## src/rtl/param_fifo.sv

```systemverilog
// param_fifo: single-clock synchronous FIFO with a registered read port.
// Pointers carry an extra wrap bit, so full and empty can be told apart
// without a separate occupancy counter. The storage array has no reset.
module param_fifo #(
    parameter int FIFO_DEPTH = 8,
    parameter int FIFO_WIDTH = 32,
    parameter int AF_THRESH  = FIFO_DEPTH - 2,
    parameter int AE_THRESH  = 2
) (
    input  logic                           clk,
    input  logic                           reset,
    input  logic                           flush,
    input  logic                           push,
    input  logic                           pop,
    input  logic [FIFO_WIDTH-1:0]          data_in,
    output logic [FIFO_WIDTH-1:0]          data_out,
    output logic                           data_valid,
    output logic                           fifo_full,
    output logic                           fifo_empty,
    output logic                           almost_full,
    output logic                           almost_empty,
    output logic [$clog2(FIFO_DEPTH):0]    fill_count,
    output logic                           overflow,
    output logic                           underflow
);

    localparam int AW = $clog2(FIFO_DEPTH);

    // Thresholds and the pointer step, sized to the pointer width so every
    // compare and add below is width-matched.
    localparam logic [AW:0] AF_LVL  = AF_THRESH[AW:0];
    localparam logic [AW:0] AE_LVL  = AE_THRESH[AW:0];
    localparam logic [AW:0] PTR_ONE = {{AW{1'b0}}, 1'b1};

    logic [FIFO_WIDTH-1:0] mem [FIFO_DEPTH];
    logic [AW:0]           wr_ptr;
    logic [AW:0]           rd_ptr;
    logic                  push_ok;
    logic                  pop_ok;

    // Acceptance uses the flags as they stand at the start of the cycle.
    // A flush overrides any push or pop in the same cycle.
    assign push_ok = push && !fifo_full  && !flush;
    assign pop_ok  = pop  && !fifo_empty && !flush;

    // Occupancy flags depend only on the registered pointers, so no input
    // reaches an output through combinational logic.
    always_comb begin
        fill_count   = wr_ptr - rd_ptr;
        fifo_empty   = (wr_ptr == rd_ptr);
        fifo_full    = (wr_ptr[AW] != rd_ptr[AW]) &&
                       (wr_ptr[AW-1:0] == rd_ptr[AW-1:0]);
        almost_full  = (fill_count >= AF_LVL);
        almost_empty = (fill_count <= AE_LVL);
    end

    // Storage write; contents are not cleared by reset or flush.
    always_ff @(posedge clk) begin
        if (push_ok) begin
            mem[wr_ptr[AW-1:0]] <= data_in;
        end
    end

    // Pointers, read register and sticky error flags. A flush does not
    // touch data_out or the sticky flags, and cannot set the error flags.
    always_ff @(posedge clk or negedge reset) begin
        if (!reset) begin
            wr_ptr     <= '0;
            rd_ptr     <= '0;
            data_out   <= '0;
            data_valid <= 1'b0;
            overflow   <= 1'b0;
            underflow  <= 1'b0;
        end else if (flush) begin
            wr_ptr     <= '0;
            rd_ptr     <= '0;
            data_valid <= 1'b0;
        end else begin
            if (push_ok) begin
                wr_ptr <= wr_ptr + PTR_ONE;
            end
            if (pop_ok) begin
                rd_ptr   <= rd_ptr + PTR_ONE;
                data_out <= mem[rd_ptr[AW-1:0]];
            end
            data_valid <= pop_ok;
            if (push && fifo_full) begin
                overflow <= 1'b1;
            end
            if (pop && fifo_empty) begin
                underflow <= 1'b1;
            end
        end
    end

endmodule

```

## config.mk

```make
export PLATFORM = ihp-sg13g2
export DESIGN_NAME = param_fifo
export DESIGN_NICKNAME = d
export VERILOG_FILES = /design/src/rtl/param_fifo.sv
export SDC_FILE = /design/constraint.sdc
export NUM_CORES = 1
export LEC_CHECK = 0
export ABC_AREA = 1
export BUFFER_PORTS_ARGS = -buffer_cell sg13g2_buf_2
export CORE_ASPECT_RATIO = 0.9
export CORE_MARGIN = 20
export CORE_UTILIZATION = 40
export CTS_CLUSTER_DIAMETER = 100
export DETAILED_ROUTE_END_ITERATION = 12
export PLACE_DENSITY_LB_ADDON = 0.05
export SLEW_MARGIN = 20
export SYNTH_ARGS = -nofsm -noshare
export SYNTH_HDL_FRONTEND = slang
export SYNTH_SLANG_ARGS = --single-unit
```

## constraint.sdc

```tcl
create_clock -name clk -period 1.2 [get_ports clk]
set_input_delay 0.12 -clock clk [delete_from_list [all_inputs] [get_ports clk]]
set_output_delay 0.12 -clock clk [all_outputs]
set_load 0.1 [all_outputs]
```

# After elaboration in Yosys (flattened, before gate mapping)

Memories as Yosys holds them, arrays and structs flattened. A register that Yosys moved wholly into a read port is not among the register bits.
Cells that the tools add are included.

Reduce and logical (&&, ||, !) cells: 16
$add $sub $neg: 3
Mux-type cells: 7
Order comparisons: 2
Equality and inequality tests: 3
Bitwise operators: 1

Operators with widths:

| operator                                                           | count |
|---|---|
| 2-to-1 mux 4 bit                                                   | 4 |
| adder 4 x 1 -> 4 bit (second input constant)                       | 2 |
| logical AND 1 bit                                                  | 7 |
| AND reduction 2 bit                                                | 3 |
| equality test 4 bit                                                | 1 |
| greater-or-equal comparator 4 x 3 -> 1 bit (second input constant) | 1 |
| less-or-equal comparator 4 x 2 -> 1 bit (second input constant)    | 1 |
| logical NOT 1 bit                                                  | 4 |
| nonzero test 2 bit                                                 | 2 |
| subtractor 4 bit                                                   | 1 |
| equality test 3 bit                                                | 1 |
| 2-to-1 mux 1 bit                                                   | 3 |
| inequality test 1 bit                                              | 1 |
| inverter 1 bit                                                     | 1 |

Memories: 1
Bits in registers: 11
Output and inout bits: 43
Bits in writable memories: 256

Memory list:

| memory | depth | width | rd ports | clocked after memory_dff | wr ports | RTL line | source |
|---|---|---|---|---|---|---|---|
| mem    | 8     | 32    | 1        | 1                        | 1        | 35       | `logic [FIFO_WIDTH-1:0] mem [FIFO_DEPTH];` |

# Longest topological paths before layout

Gate-level depths: netlist of run 1.

Word-level depth: 7
Mapped depth: 12

# Worst setup path before layout of run 1

No wires, ideal clock.

Path type: reg2out
Start point: register rd_ptr[1]
End point: output almost_empty
Required time: 1080 ps
Path slack: -979 ps
Cell stages (with the launch flop): 8
Data arrival time: 2059 ps
Cell sequence: dfrbpq_1 buf_4 xnor2_1 a21oi_1 o21ai_1 nand2b_1 nand2_1 nor2b_1

Word-level cells in the longest chain between the ends: 2

Ends and longest elaborated chain:

| item                                    | RTL line | source |
|---|---|---|
| start, declared                         | 37       | `logic [AW:0] rd_ptr;` |
| start signal, assigned                  | 83       | `rd_ptr <= rd_ptr + PTR_ONE;` |
| subtractor 4 bit                        | 49       | `fill_count = wr_ptr - rd_ptr;` |
| via fill_count[3]                       | 22       | `output logic [$clog2(FIFO_DEPTH):0] fill_count,` |
| less-or-equal comparator 4 x 2 -> 1 bit | 54       | `almost_empty = (fill_count <= AE_LVL);` |
| end, declared                           | 21       | `output logic almost_empty,` |

The timed path passes the listed nets, and every way through them passes these cells.

# Worst setup path in the final report of run 1

Start point: register wr_ptr[1]
End point: output almost_empty

Word-level cells in the longest chain between the ends: 2

Ends and longest elaborated chain:

| item                                    | RTL line | source |
|---|---|---|
| start, declared                         | 36       | `logic [AW:0] wr_ptr;` |
| start signal, assigned                  | 80       | `wr_ptr <= wr_ptr + PTR_ONE;` |
| subtractor 4 bit                        | 49       |  |
| less-or-equal comparator 4 x 2 -> 1 bit | 54       |  |

Every way passes these cells.

==> results.py, run 1 <==
metrics = {
    "status": {
        "status": "finished with violations",
        "violations": "setup timing",
    },
    "floorplanning": {
        "start_util_pct": 40.79,
        "ios": 80,
        "tapCellCount": 0,
        "fp.dieH_um": 282.6,
        "fp.coreArea_um2": 64130,
        "die_area_um2": 87470,
        "num_rows": 63,
        "fp.dieW_um": 309.5,
    },
    "setup_path": {
        "cp.arrival_ps": 1310,
        "r2r-start": "wr_ptr[1]",
        "crit_family": "simple AND/OR/NAND/NOR gates",
        "critPathKind": "flip-flop to output port",
        "regToRegSetupSlack_ps": -180,
        "cp_max_fo": 2,
        "r2r_cells": 12,
        "endpoint_kind": "output port",
        "crit_slowest_cell": "dfrbpq_2",
        "slowest_delay_ps": 200,
        "cp_cell_sequence": "xnor2_1, buf_2, a21oi_2, o21ai_1, nand2b_2, nand2_2, nor2b_2, buf_16",
        "startpoint_type": "flip-flop",
        "worstReg2RegEnd": "mem[5][4]",
        "crit_buf_inv": 2,
        "critPathRequiredTime_ps": 1080,
    },
    "yosys": {
        "netlist.area_leader.share_pct": 56.01,
        "yosysWarnings": 1,
        "synth_most_common_cell": "nand2_1",
        "synthTopCellsByCount": "341 x nand2_1, 299 x dfrbpq_1, 266 x o21ai_1",
        "synth_cell_types": 24,
        "syn_area_per_cell_um2": 16.20,
        "yosys-top-cells-area": "dfrbpq_1 56%, nand2_1 9.5%, o21ai_1 9.2%, a21oi_1 5.3%, nand4_1 2.7%",
        "synth_area_um2": 26150,
        "synth-seq-cells": 299,
        "netlist.top_cell.by_area": "dfrbpq_1",
        "syn-instance-count": 1614,
        "synth_seq_area_share_pct": 56.01,
        "synth-main-ff-cell": "dfrbpq_1",
    },
    "layout": {
        "synthToLayoutAreaGrowth_pct": 40.17,
        "seqCellArea_um2": 14660,
        "fillers": 3449,
        "nets": 2244,
        "drive_above_1_share_pct": 27.57,
        "multi_input_area_um2": 10250,
        "stdcell_count": 2209,
        "n_antenna_cell": 0,
    },
    "route": {
        "dr.first_iter.drc_count": 479,
        "wl_per_cell_um": 27.05,
        "antenna_left": 0,
        "drt_wl_total_um": 59760,
        "drc": 0,
        "first_pass_iters": 5,
        "vias": 12010,
        "vias_per_cell": 5.438,
    },
    "clock_tree": {
        "h-tree-depth": 3,
        "cts.sinks": 299,
        "clkLatencyLatePin_ps": 320,
        "numCtsBuffers": 47,
        "root_buffer": "buf_8",
        "cts_tree": "built",
        "clkSlewWorstSetupHoldPaths_ps": 30,
        "max-clock-path-buffers": 3,
    },
    "timing": {
        "hold_ws_ps": 30.56,
        "worst_pin_slew_ps": 254.5,
        "finalSetupTns_ps": -33920,
        "timing.final.max_slew_violations": 0,
        "post-route-period-util_pct": 119.2,
        "finClkSkew_ps": 14.01,
        "setup_slack_ps": -230.1,
        "fin_crit_ps": 1430,
        "clock.fmax_mhz": 699.3,
        "drv_fanout": 0,
        "slew_headroom_pct": 89.85,
        "setup_viol": 293,
        "hold_viol_final": 0,
        "rsz0062_at_grt": "true",
    },
    "min_path": {
        "hp-class": "input pin to flip-flop",
        "hold_depth": 3,
        "holdPathEnd": "mem[1][15]",
        "worstHoldStart": "data_in[15]",
    },
    "power": {
        "total_power_uw": 35060,
        "powerDensity_nw_per_um2": 956.4,
        "peakVddDrop_v": 0.02826,
        "leakagePower_uw": 1.997,
    },
    "grt": {
        "gr-total-overflow": 0,
        "grt_pass1_vias": 12650,
        "antenna_found_initial": 0,
        "grt_pass1_wl_um": 89590,
        "grt_max_degree": 9,
        "grt_usage_pct": 8.840,
    },
    "placement": {
        "place_ws_ps": -300.0,
        "port_buffers": 79,
        "gp_congestion": 0.4846,
        "dp_hpwl_um": 46310,
        "placed_cells": 2111,
    },
    "flow_run": {
        "cap_violations": 0,
    },
}
cell type report:
| type | count | share of cell area [%] |
|---|---|---|
| tie cells | 256 | 5.068 |
| inverters | 126 | 1.935 |
| clock inverters | 1 | 0.01980 |
| flip-flops and latches | 299 | 39.98 |
| clock buffers | 50 | 5.593 |
| repair buffers | 415 | 19.44 |
| multi-input cells | 1062 | 27.96 |
sequential cells by signal, summed over array words and instances, names as in the netlist:
register	flops
data_out	32
data_valid	1
mem	256
overflow	1
rd_ptr	4
underflow	1
wr_ptr	4
worst reg2reg max path, delay by kind of cell, from the launching register on:
family / cells / stage delay, ps
buffers and inverters: 5 / 550
xor gates and xnor gates: 1 / 110
and+or+nand+nor: 6 / 400
DFF: 1 / 200
through the flow:
step	utilization (%)	cell area, um^2
after global placement	49.52	31760
after CTS	56.33	36120
final	57.17	36660
after global routing	57.17	36660
after floorplan	-	29270
after detailed placement	49.56	31780
logic make-up after synthesis:
group	share of synthesized area [%]
and+or+nand+nor	18.83
DFF	56.01
muxes	1.249
other	0.02775
buffers and inverters	8.359
AOI/OAI and AO/OA	15.09
xor gates and xnor gates	0.4440
worst max path at each step:
stage	slack (ps)	end	start	cells after the start
2_1_floorplan	-700	almost_full	wr_ptr[1]	6
3_3_place_gp	-230	mem[7][5]	wr_ptr[0]	8
3_5_place_dp	-300	mem[3][27]	rd_ptr[1]	11
4_1_cts	-250	almost_empty	wr_ptr[1]	8
5_1_grt	-330	almost_empty	wr_ptr[1]	8
6_report	-230	almost_empty	wr_ptr[1]	8
repair_timing:
item	CTS	global route
hold buffers	17	0
gates resized for setup	199	76
pin swaps	12	6
setup buffers	27	11
endpoints found under the setup margin	295	304
hold endpoints to repair	29	0
power breakdown:
part	total, uW	switching (uW)	internal, uW
clock network	8450	3010	5440
registers	16500	666	15800
logic	10100	6220	3880
total	35100	9900	25200
routing by layer:
layer / routed length, um / track usage, % / up-vias
Metal2: 29450 / 19.01 / 5345
Metal4: 700 / 0.04323 / 2
Metal3: 29560 / 16.45 / 135
Metal1: - / - / 6530
Metal5: 40 / 0 / -
placed cells by master (no fill, tap or decap):
cell             n
nor2_1          38
nand2_2        230
dfrbpq_2         5
nor3_1           7
inv_1          121
buf_2          129
nor3_2           9
buf_4           26
a21o_1           2
inv_2            4
a21oi_1        149
inv_4            1
nor2b_1         17
nor2b_2          5
buf_8           89
nand3_1         42
xnor2_1          5
nand2_1        112
a21oi_2          4
mux2_1          18
xor2_1           3
buf_16          99
nand2b_2         1
inv_8            1
tiehi          256
buf_1          105
a22oi_1         11
nor2_2           6
dfrbpq_1       294
dlygate4sd3_1   17
nand2b_1        73
o21ai_1        266
nand4_1         64
Power figures use the tool's default switching activity.
==> run 2: changes to the inputs <==
REMOVE_ABC_BUFFERS = 1   (was unset)
==> run 2 against run 1 <==
Compared with the run above:
- the flow still finishes with violations (setup timing)
- critical endpoint is now almost_full
- highest routed layer unchanged
- design area rose by 4.0%
- sequential share of layout area fell by 1.6 points
- cell count rose by 0.59%
- worst hold slack improved by 2.1 ps
- critical path depth fell by 1
- routed wire length fell by 3.9%
- non-clock buffer count rose by 13
==> results.py, run 2 (same netlist as run 1, synthesis figures left out) <==
metrics = {
    "status": {
        "status": "finished with violations",
        "violations": "setup timing",
    },
    "layout": {
        "final_util_pct": 59.47,
        "largest_register_ffs": 256,
        "n_antenna_cell": 0,
        "final_cell_mix": "296 x dfrbpq_1, 266 x o21ai_1, 256 x tiehi",
        "synthToLayoutAreaGrowth_pct": 45.80,
        "final_common_cell": "dfrbpq_1",
        "nets": 2257,
        "fillers": 3301,
        "drive_above_1_share_pct": 28.31,
    },
    "floorplanning": {
        "tapCellCount": 0,
        "die_area_um2": 87470,
        "start_util_pct": 40.79,
        "fp.dieH_um": 282.6,
        "ios": 80,
        "num_rows": 63,
        "fp.coreArea_um2": 64130,
        "fp.dieW_um": 309.5,
    },
    "setup_path": {
        "r2r_cells": 13,
        "worstReg2RegEnd": "mem[1][28]",
        "crit_family": "simple AND/OR/NAND/NOR gates",
        "slowest_delay_ps": 180,
        "critPathKind": "flip-flop to output port",
        "critPathRequiredTime_ps": 1080,
        "crit_buf_inv": 2,
        "crit_slowest_cell": "dfrbpq_2",
        "endpoint_kind": "output port",
        "r2r-start": "wr_ptr[1]",
        "regToRegSetupSlack_ps": -240,
        "cp_cell_sequence": "xnor2_1, buf_2, a21oi_2, o21ai_1, nand2b_1, nand3_1, buf_16",
        "cp_max_fo": 2,
        "startpoint_type": "flip-flop",
        "cp.arrival_ps": 1330,
    },
    "route": {
        "dr.first_iter.drc_count": 468,
        "vias_per_cell": 5.484,
        "dr_wl_metal3_um": 25310,
        "dr_wl_metal4_um": 1136,
        "antenna_left": 0,
        "first_pass_iters": 4,
        "wl_metal2_um": 30960,
        "wl_per_cell_um": 25.85,
        "drc": 0,
        "vias": 12190,
        "drt_wl_total_um": 57440,
    },
    "timing": {
        "hold_viol_final": 0,
        "timing.final.max_slew_violations": 0,
        "finalSetupTns_ps": -50960,
        "rsz0062_at_grt": "true",
        "finClkSkew_ps": 5.808,
        "setup_viol": 302,
        "clock.fmax_mhz": 691.8,
        "worst_pin_slew_ps": 266.9,
        "slew_headroom_pct": 89.35,
        "drv_fanout": 0,
        "post-route-period-util_pct": 120.5,
        "setup_slack_ps": -245.5,
        "fin_crit_ps": 1445,
    },
    "grt": {
        "antenna_found_initial": 0,
        "grt_pass1_vias": 12790,
        "grt_usage_pct": 8.453,
        "gr-total-overflow": 0,
        "grt_max_degree": 9,
        "grt_pass1_wl_um": 87540,
    },
    "placement": {
        "port_buffers": 79,
        "gp_congestion": 0.4778,
        "dp_hpwl_um": 41880,
    },
    "clock_tree": {
        "clkLatencyLatePin_ps": 320,
        "cts_tree": "built",
        "numCtsBuffers": 47,
        "max-clock-path-buffers": 3,
        "h-tree-depth": 3,
        "cts.sinks": 299,
        "clkSlewWorstSetupHoldPaths_ps": 30,
        "root_buffer": "buf_8",
    },
    "power": {
        "peakVddDrop_v": 0.02736,
        "powerDensity_nw_per_um2": 920.2,
        "leakagePower_uw": 1.959,
    },
    "min_path": {
        "holdPathEnd": "mem[1][25]",
        "hp-class": "input pin to flip-flop",
        "hold_depth": 3,
        "worstHoldStart": "data_in[25]",
    },
    "flow_run": {
        "cap_violations": 0,
    },
}
## run 2: final cells by class
type                            count  area, um^2  share of cell area [%]
Clock buffer                       49        2027                   5.315
Tie cell                          256        1858                   4.872
Multi-Input combinational cell   1062       10280                   26.97
Clock inverter                      2       16.33                 0.04282
Timing Repair Buffer              428        8602                   22.56
Inverter                          126       693.1                   1.818
Sequential cell                   299       14650                   38.43
## run 2: how the worst max path moves through the flow
stage                   start           to  slack [ps]  cells past startpoint
floorplan           rd_ptr[2]    mem[0][0]       -3200                      5
global placement    wr_ptr[2]   mem[5][12]        -170                      5
detailed placement  wr_ptr[2]    mem[3][9]        -250                      9
CTS                 wr_ptr[1]  almost_full        -250                      8
global route        rd_ptr[1]  almost_full        -360                      7
finish              rd_ptr[1]  almost_full        -250                      7
## run 2: layer usage
metal	vias up	part of all wire, %	GRT usage [%]
Metal3	171	44	14.14
Metal4	2	2.0	0.1105
Metal5	-	0.047	0
Metal2	5451	54	20.06
Metal1	6561	-	-
## run 2: stage by stage
step / cell area, um^2 / power, uW / instances / setup slack, ps / hold WS, ps
after floorplan: 26500 / 21930 / 1743 / -3201 / 175.9
after global placement: 31190 / 25890 / 2085 / -167.0 / 274.3
after detailed placement: 31200 / 25950 / 2086 / -247.9 / 278.2
after CTS: 37140 / 35000 / 2214 / -253.6 / 8.807
after global routing: 38130 / 36530 / 2222 / -356.1 / 6.975
final: 38130 / 35090 / 2222 / -245.5 / 32.70
## run 2: power breakdown
group | total [uW] | switching [uW] | internal (uW)
Clock | 8370 | 2980 | 5390
Combinational | 10200 | 6060 | 4190
Sequential | 16500 | 651 | 15800
Total | 35100 | 9680 | 25400
## run 2: timing repair
action	in CTS	in global routing
setup buffers	51	22
endpoints found under the hold margin	54	0
hold buffers	30	0
endpoints found under the setup margin	282	304
resized for setup	383	155
pin swaps	16	17
## run 2: worst reg2reg max path, stage delays in order, from the launching register on
cell	delay, ps
dfrbpq_2	190
xnor2_1	110
buf_1	90
nand2_2	30
buf_1	70
nor3_2	40
nor3_2	130
buf_8	120
buf_16	70
nand3_1	130
buf_8	160
buf_16	100
nand2_2	40
nand2_2	40
==> run 3: changes to the inputs <==
ABC_AREA = unset   (was 1)
==> run 3 against run 2 <==
Compared with the run above:
- the run still ends with setup timing unresolved
- routed wire length decreased by 24%
- area after synthesis decreased by 4.5%
- cell count decreased by 40%
- total power shrank 9.2%
- design area decreased by 14%
- sequential share of layout area up 6.1 points
- clock skew about the same
- clock-buffer cell count grew 1
- largest power group unchanged
==> results.py, run 3 <==
metrics = {
    "setup_path": {
        "critPathRequiredTime_ps": 1080,
        "r2r_cells": 11,
        "regToRegSetupSlack_ps": -230,
        "startpoint_type": "flip-flop",
        "critPathKind": "flip-flop to output port",
        "worstReg2RegEnd": "mem[5][17]",
        "r2r-start": "wr_ptr[3]",
        "cp_max_fo": 3,
        "endpoint_kind": "output port",
        "cp.arrival_ps": 1370,
    },
    "layout": {
        "final_cell_mix": "319 x mux2_1, 294 x dfrbpq_1, 256 x tiehi",
        "postLayoutCellArea_um2": 32930,
        "n_antenna_cell": 0,
        "seqCellArea_um2": 14660,
        "multi_input_area_um2": 9119,
        "final_common_cell": "mux2_1",
        "drive_above_1_share_pct": 21.54,
        "nets": 1373,
        "fillers": 3023,
        "synthToLayoutAreaGrowth_pct": 31.89,
        "largest_register_ffs": 256,
    },
    "min_path": {
        "worstHoldStart": "data_in[20]",
        "holdPathEnd": "mem[5][20]",
        "hp-class": "input pin to flip-flop",
        "hold_depth": 2,
    },
    "floorplanning": {
        "ios": 80,
        "fp.dieH_um": 277.0,
        "fp.coreArea_um2": 60650,
        "die_area_um2": 84040,
        "tapCellCount": 0,
        "fp.dieW_um": 303.4,
        "num_rows": 61,
        "start_util_pct": 41.17,
    },
    "timing": {
        "hold_viol_final": 0,
        "hold_ws_ps": 61.94,
        "worst_pin_slew_ps": 332.9,
        "post-route-period-util_pct": 124.6,
        "setup_slack_ps": -294.7,
        "clock.fmax_mhz": 669.0,
        "rsz0062_at_grt": "true",
        "finClkSkew_ps": 5.588,
        "fin_crit_ps": 1495,
        "drv_fanout": 0,
        "timing.final.max_slew_violations": 0,
        "slew_headroom_pct": 86.72,
        "setup_viol": 297,
    },
    "clock_tree": {
        "cts.sinks": 299,
        "hold_buffers": 0,
        "cts_tree": "built",
        "clkSlewWorstSetupHoldPaths_ps": 30,
        "clkLatencyLatePin_ps": 310,
        "max-clock-path-buffers": 3,
        "numCtsBuffers": 47,
        "root_buffer": "buf_8",
        "h-tree-depth": 3,
    },
    "route": {
        "wl_per_cell_um": 32.58,
        "antenna_left": 0,
        "drt_wl_total_um": 43550,
        "first_pass_iters": 4,
        "vias": 7588,
        "wl_metal2_um": 22680,
        "vias_per_cell": 5.675,
        "dr.first_iter.drc_count": 170,
        "dr_wl_metal4_um": 95,
        "drc": 0,
        "dr_wl_metal3_um": 20780,
    },
    "yosys": {
        "syn_area_per_cell_um2": 29.07,
        "synthTopCellsByCount": "320 x mux2_1, 299 x dfrbpq_1, 64 x mux4_1",
        "synth_xor_area_share_pct": 0.8139,
        "synth-seq-cells": 299,
        "synth_area_um2": 24970,
        "synth_cell_types": 34,
        "netlist.top_cell.by_area": "dfrbpq_1",
        "syn-instance-count": 859,
        "synthSimpleGateAreaFrac_pct": 2.042,
        "yosys-top-cells-area": "dfrbpq_1 59%, mux2_1 23%, mux4_1 9.8%, buf_8 1.7%, buf_1 1.4%",
        "synth_most_common_cell": "mux2_1",
        "yosysWarnings": 1,
        "synthMuxAreaShare_pct": 33.02,
        "synth_seq_area_share_pct": 58.67,
        "synth-main-ff-cell": "dfrbpq_1",
        "synth_compound_area_share_pct": 0.4940,
        "synth_comb_area_leader": "multiplexers",
        "netlist.area_leader.share_pct": 58.67,
    },
    "placement": {
        "place_area_um2": 28820,
        "port_buffers": 79,
        "place_ws_ps": -248.8,
        "dp_hpwl_um": 31900,
        "gp_congestion": 0.5089,
    },
    "grt": {
        "antenna_found_initial": 0,
        "grt_usage_pct": 6.788,
        "grt_pass1_vias": 8651,
        "gr-total-overflow": 0,
        "grt_pass1_wl_um": 65680,
        "grt_max_degree": 9,
    },
    "power": {
        "peakVddDrop_v": 0.01274,
        "leakagePower_uw": 2.038,
        "powerDensity_nw_per_um2": 967.4,
    },
    "status": {
        "violations": "setup timing",
        "status": "finished with violations",
    },
    "flow_run": {
        "cap_violations": 0,
    },
}
## run 3: cell count changes after synthesis, sizes merged, moves of 62 or more
cell    change
a21oi     -149
mux2      +302
nand2b     -69
nand2     -334
inv       -120
nand4      -62
o21ai     -262
mux4       +64
## run 3: kinds of logic (layout without fill, tap and decap cells)
| logic type | count (synthesis) | in the layout |
|---|---|---|
| DFF | 299 | 299 |
| buffers and inverters | 96 | 319 |
| other | 1 | 256 |
| AOI/OAI and AO/OA | 12 | 12 |
| xor gates and xnor gates | 14 | 14 |
| muxes | 384 | 384 |
| and+or+nand+nor | 53 | 53 |
## run 3: worst max-delay path, stage by stage (launching register included)
cell,delay [ps]
dfrbpq_2,190
buf_8,70
nand2b_2,110
nor2_2,70
o21ai_1,110
buf_2,110
or2_1,100
a22oi_1,170
buf_16,140
## run 3: how the worst max path moves through the flow
| stage | end | startpoint | cells after the start |
|---|---|---|---|
| 2_1_floorplan | wr_ptr[3] | rd_ptr[0] | 4 |
| 3_3_place_gp | mem[6][18] | wr_ptr[3] | 9 |
| 3_5_place_dp | mem[6][11] | wr_ptr[3] | 9 |
| 4_1_cts | fill_count[3] | wr_ptr[0] | 7 |
| 5_1_grt | fill_count[3] | wr_ptr[0] | 7 |
| 6_report | almost_empty | wr_ptr[0] | 8 |
## run 3: cell type report
class / count / area share (%)
clock buffer: 50 / 6.292
inverter: 6 / 0.1433
multi-input combinational: 463 / 27.69
sequential: 299 / 44.51
tie: 256 / 5.642
timing repair buffer: 263 / 15.72
## run 3: stage by stage
stage	setup TNS (ps)	util (%)	power (uW)	cells
after floorplan	-864560	-	21510	1024
after global placement	-39680	47.52	23260	1243
after detailed placement	-39930	47.52	23270	1243
after CTS	-45790	52.43	31920	1320
after global routing	-71050	54.29	32910	1337
final	-50610	54.29	31860	1337
## run 3: what timing repair did
item / in CTS / in global routing
endpoints found under the setup margin: 298 / 301
setup buffers: 27 / 19
resized for setup: 94 / 80
pin swaps: 13 / 10
## run 3: per-layer routing
layer   part of all wire (%)  up-vias  track usage, %
Metal1                     -     4145               -
Metal2                    52     3425           15.55
Metal3                    48       18           11.93
Metal4                  0.22        0               0
Metal5                     0        -               0
## run 3: power breakdown
group          total [uW]  internal (uW)  switching (uW)
clock network        8430           5500            2930
registers           16800          16100             667
logic                6670           3140            3530
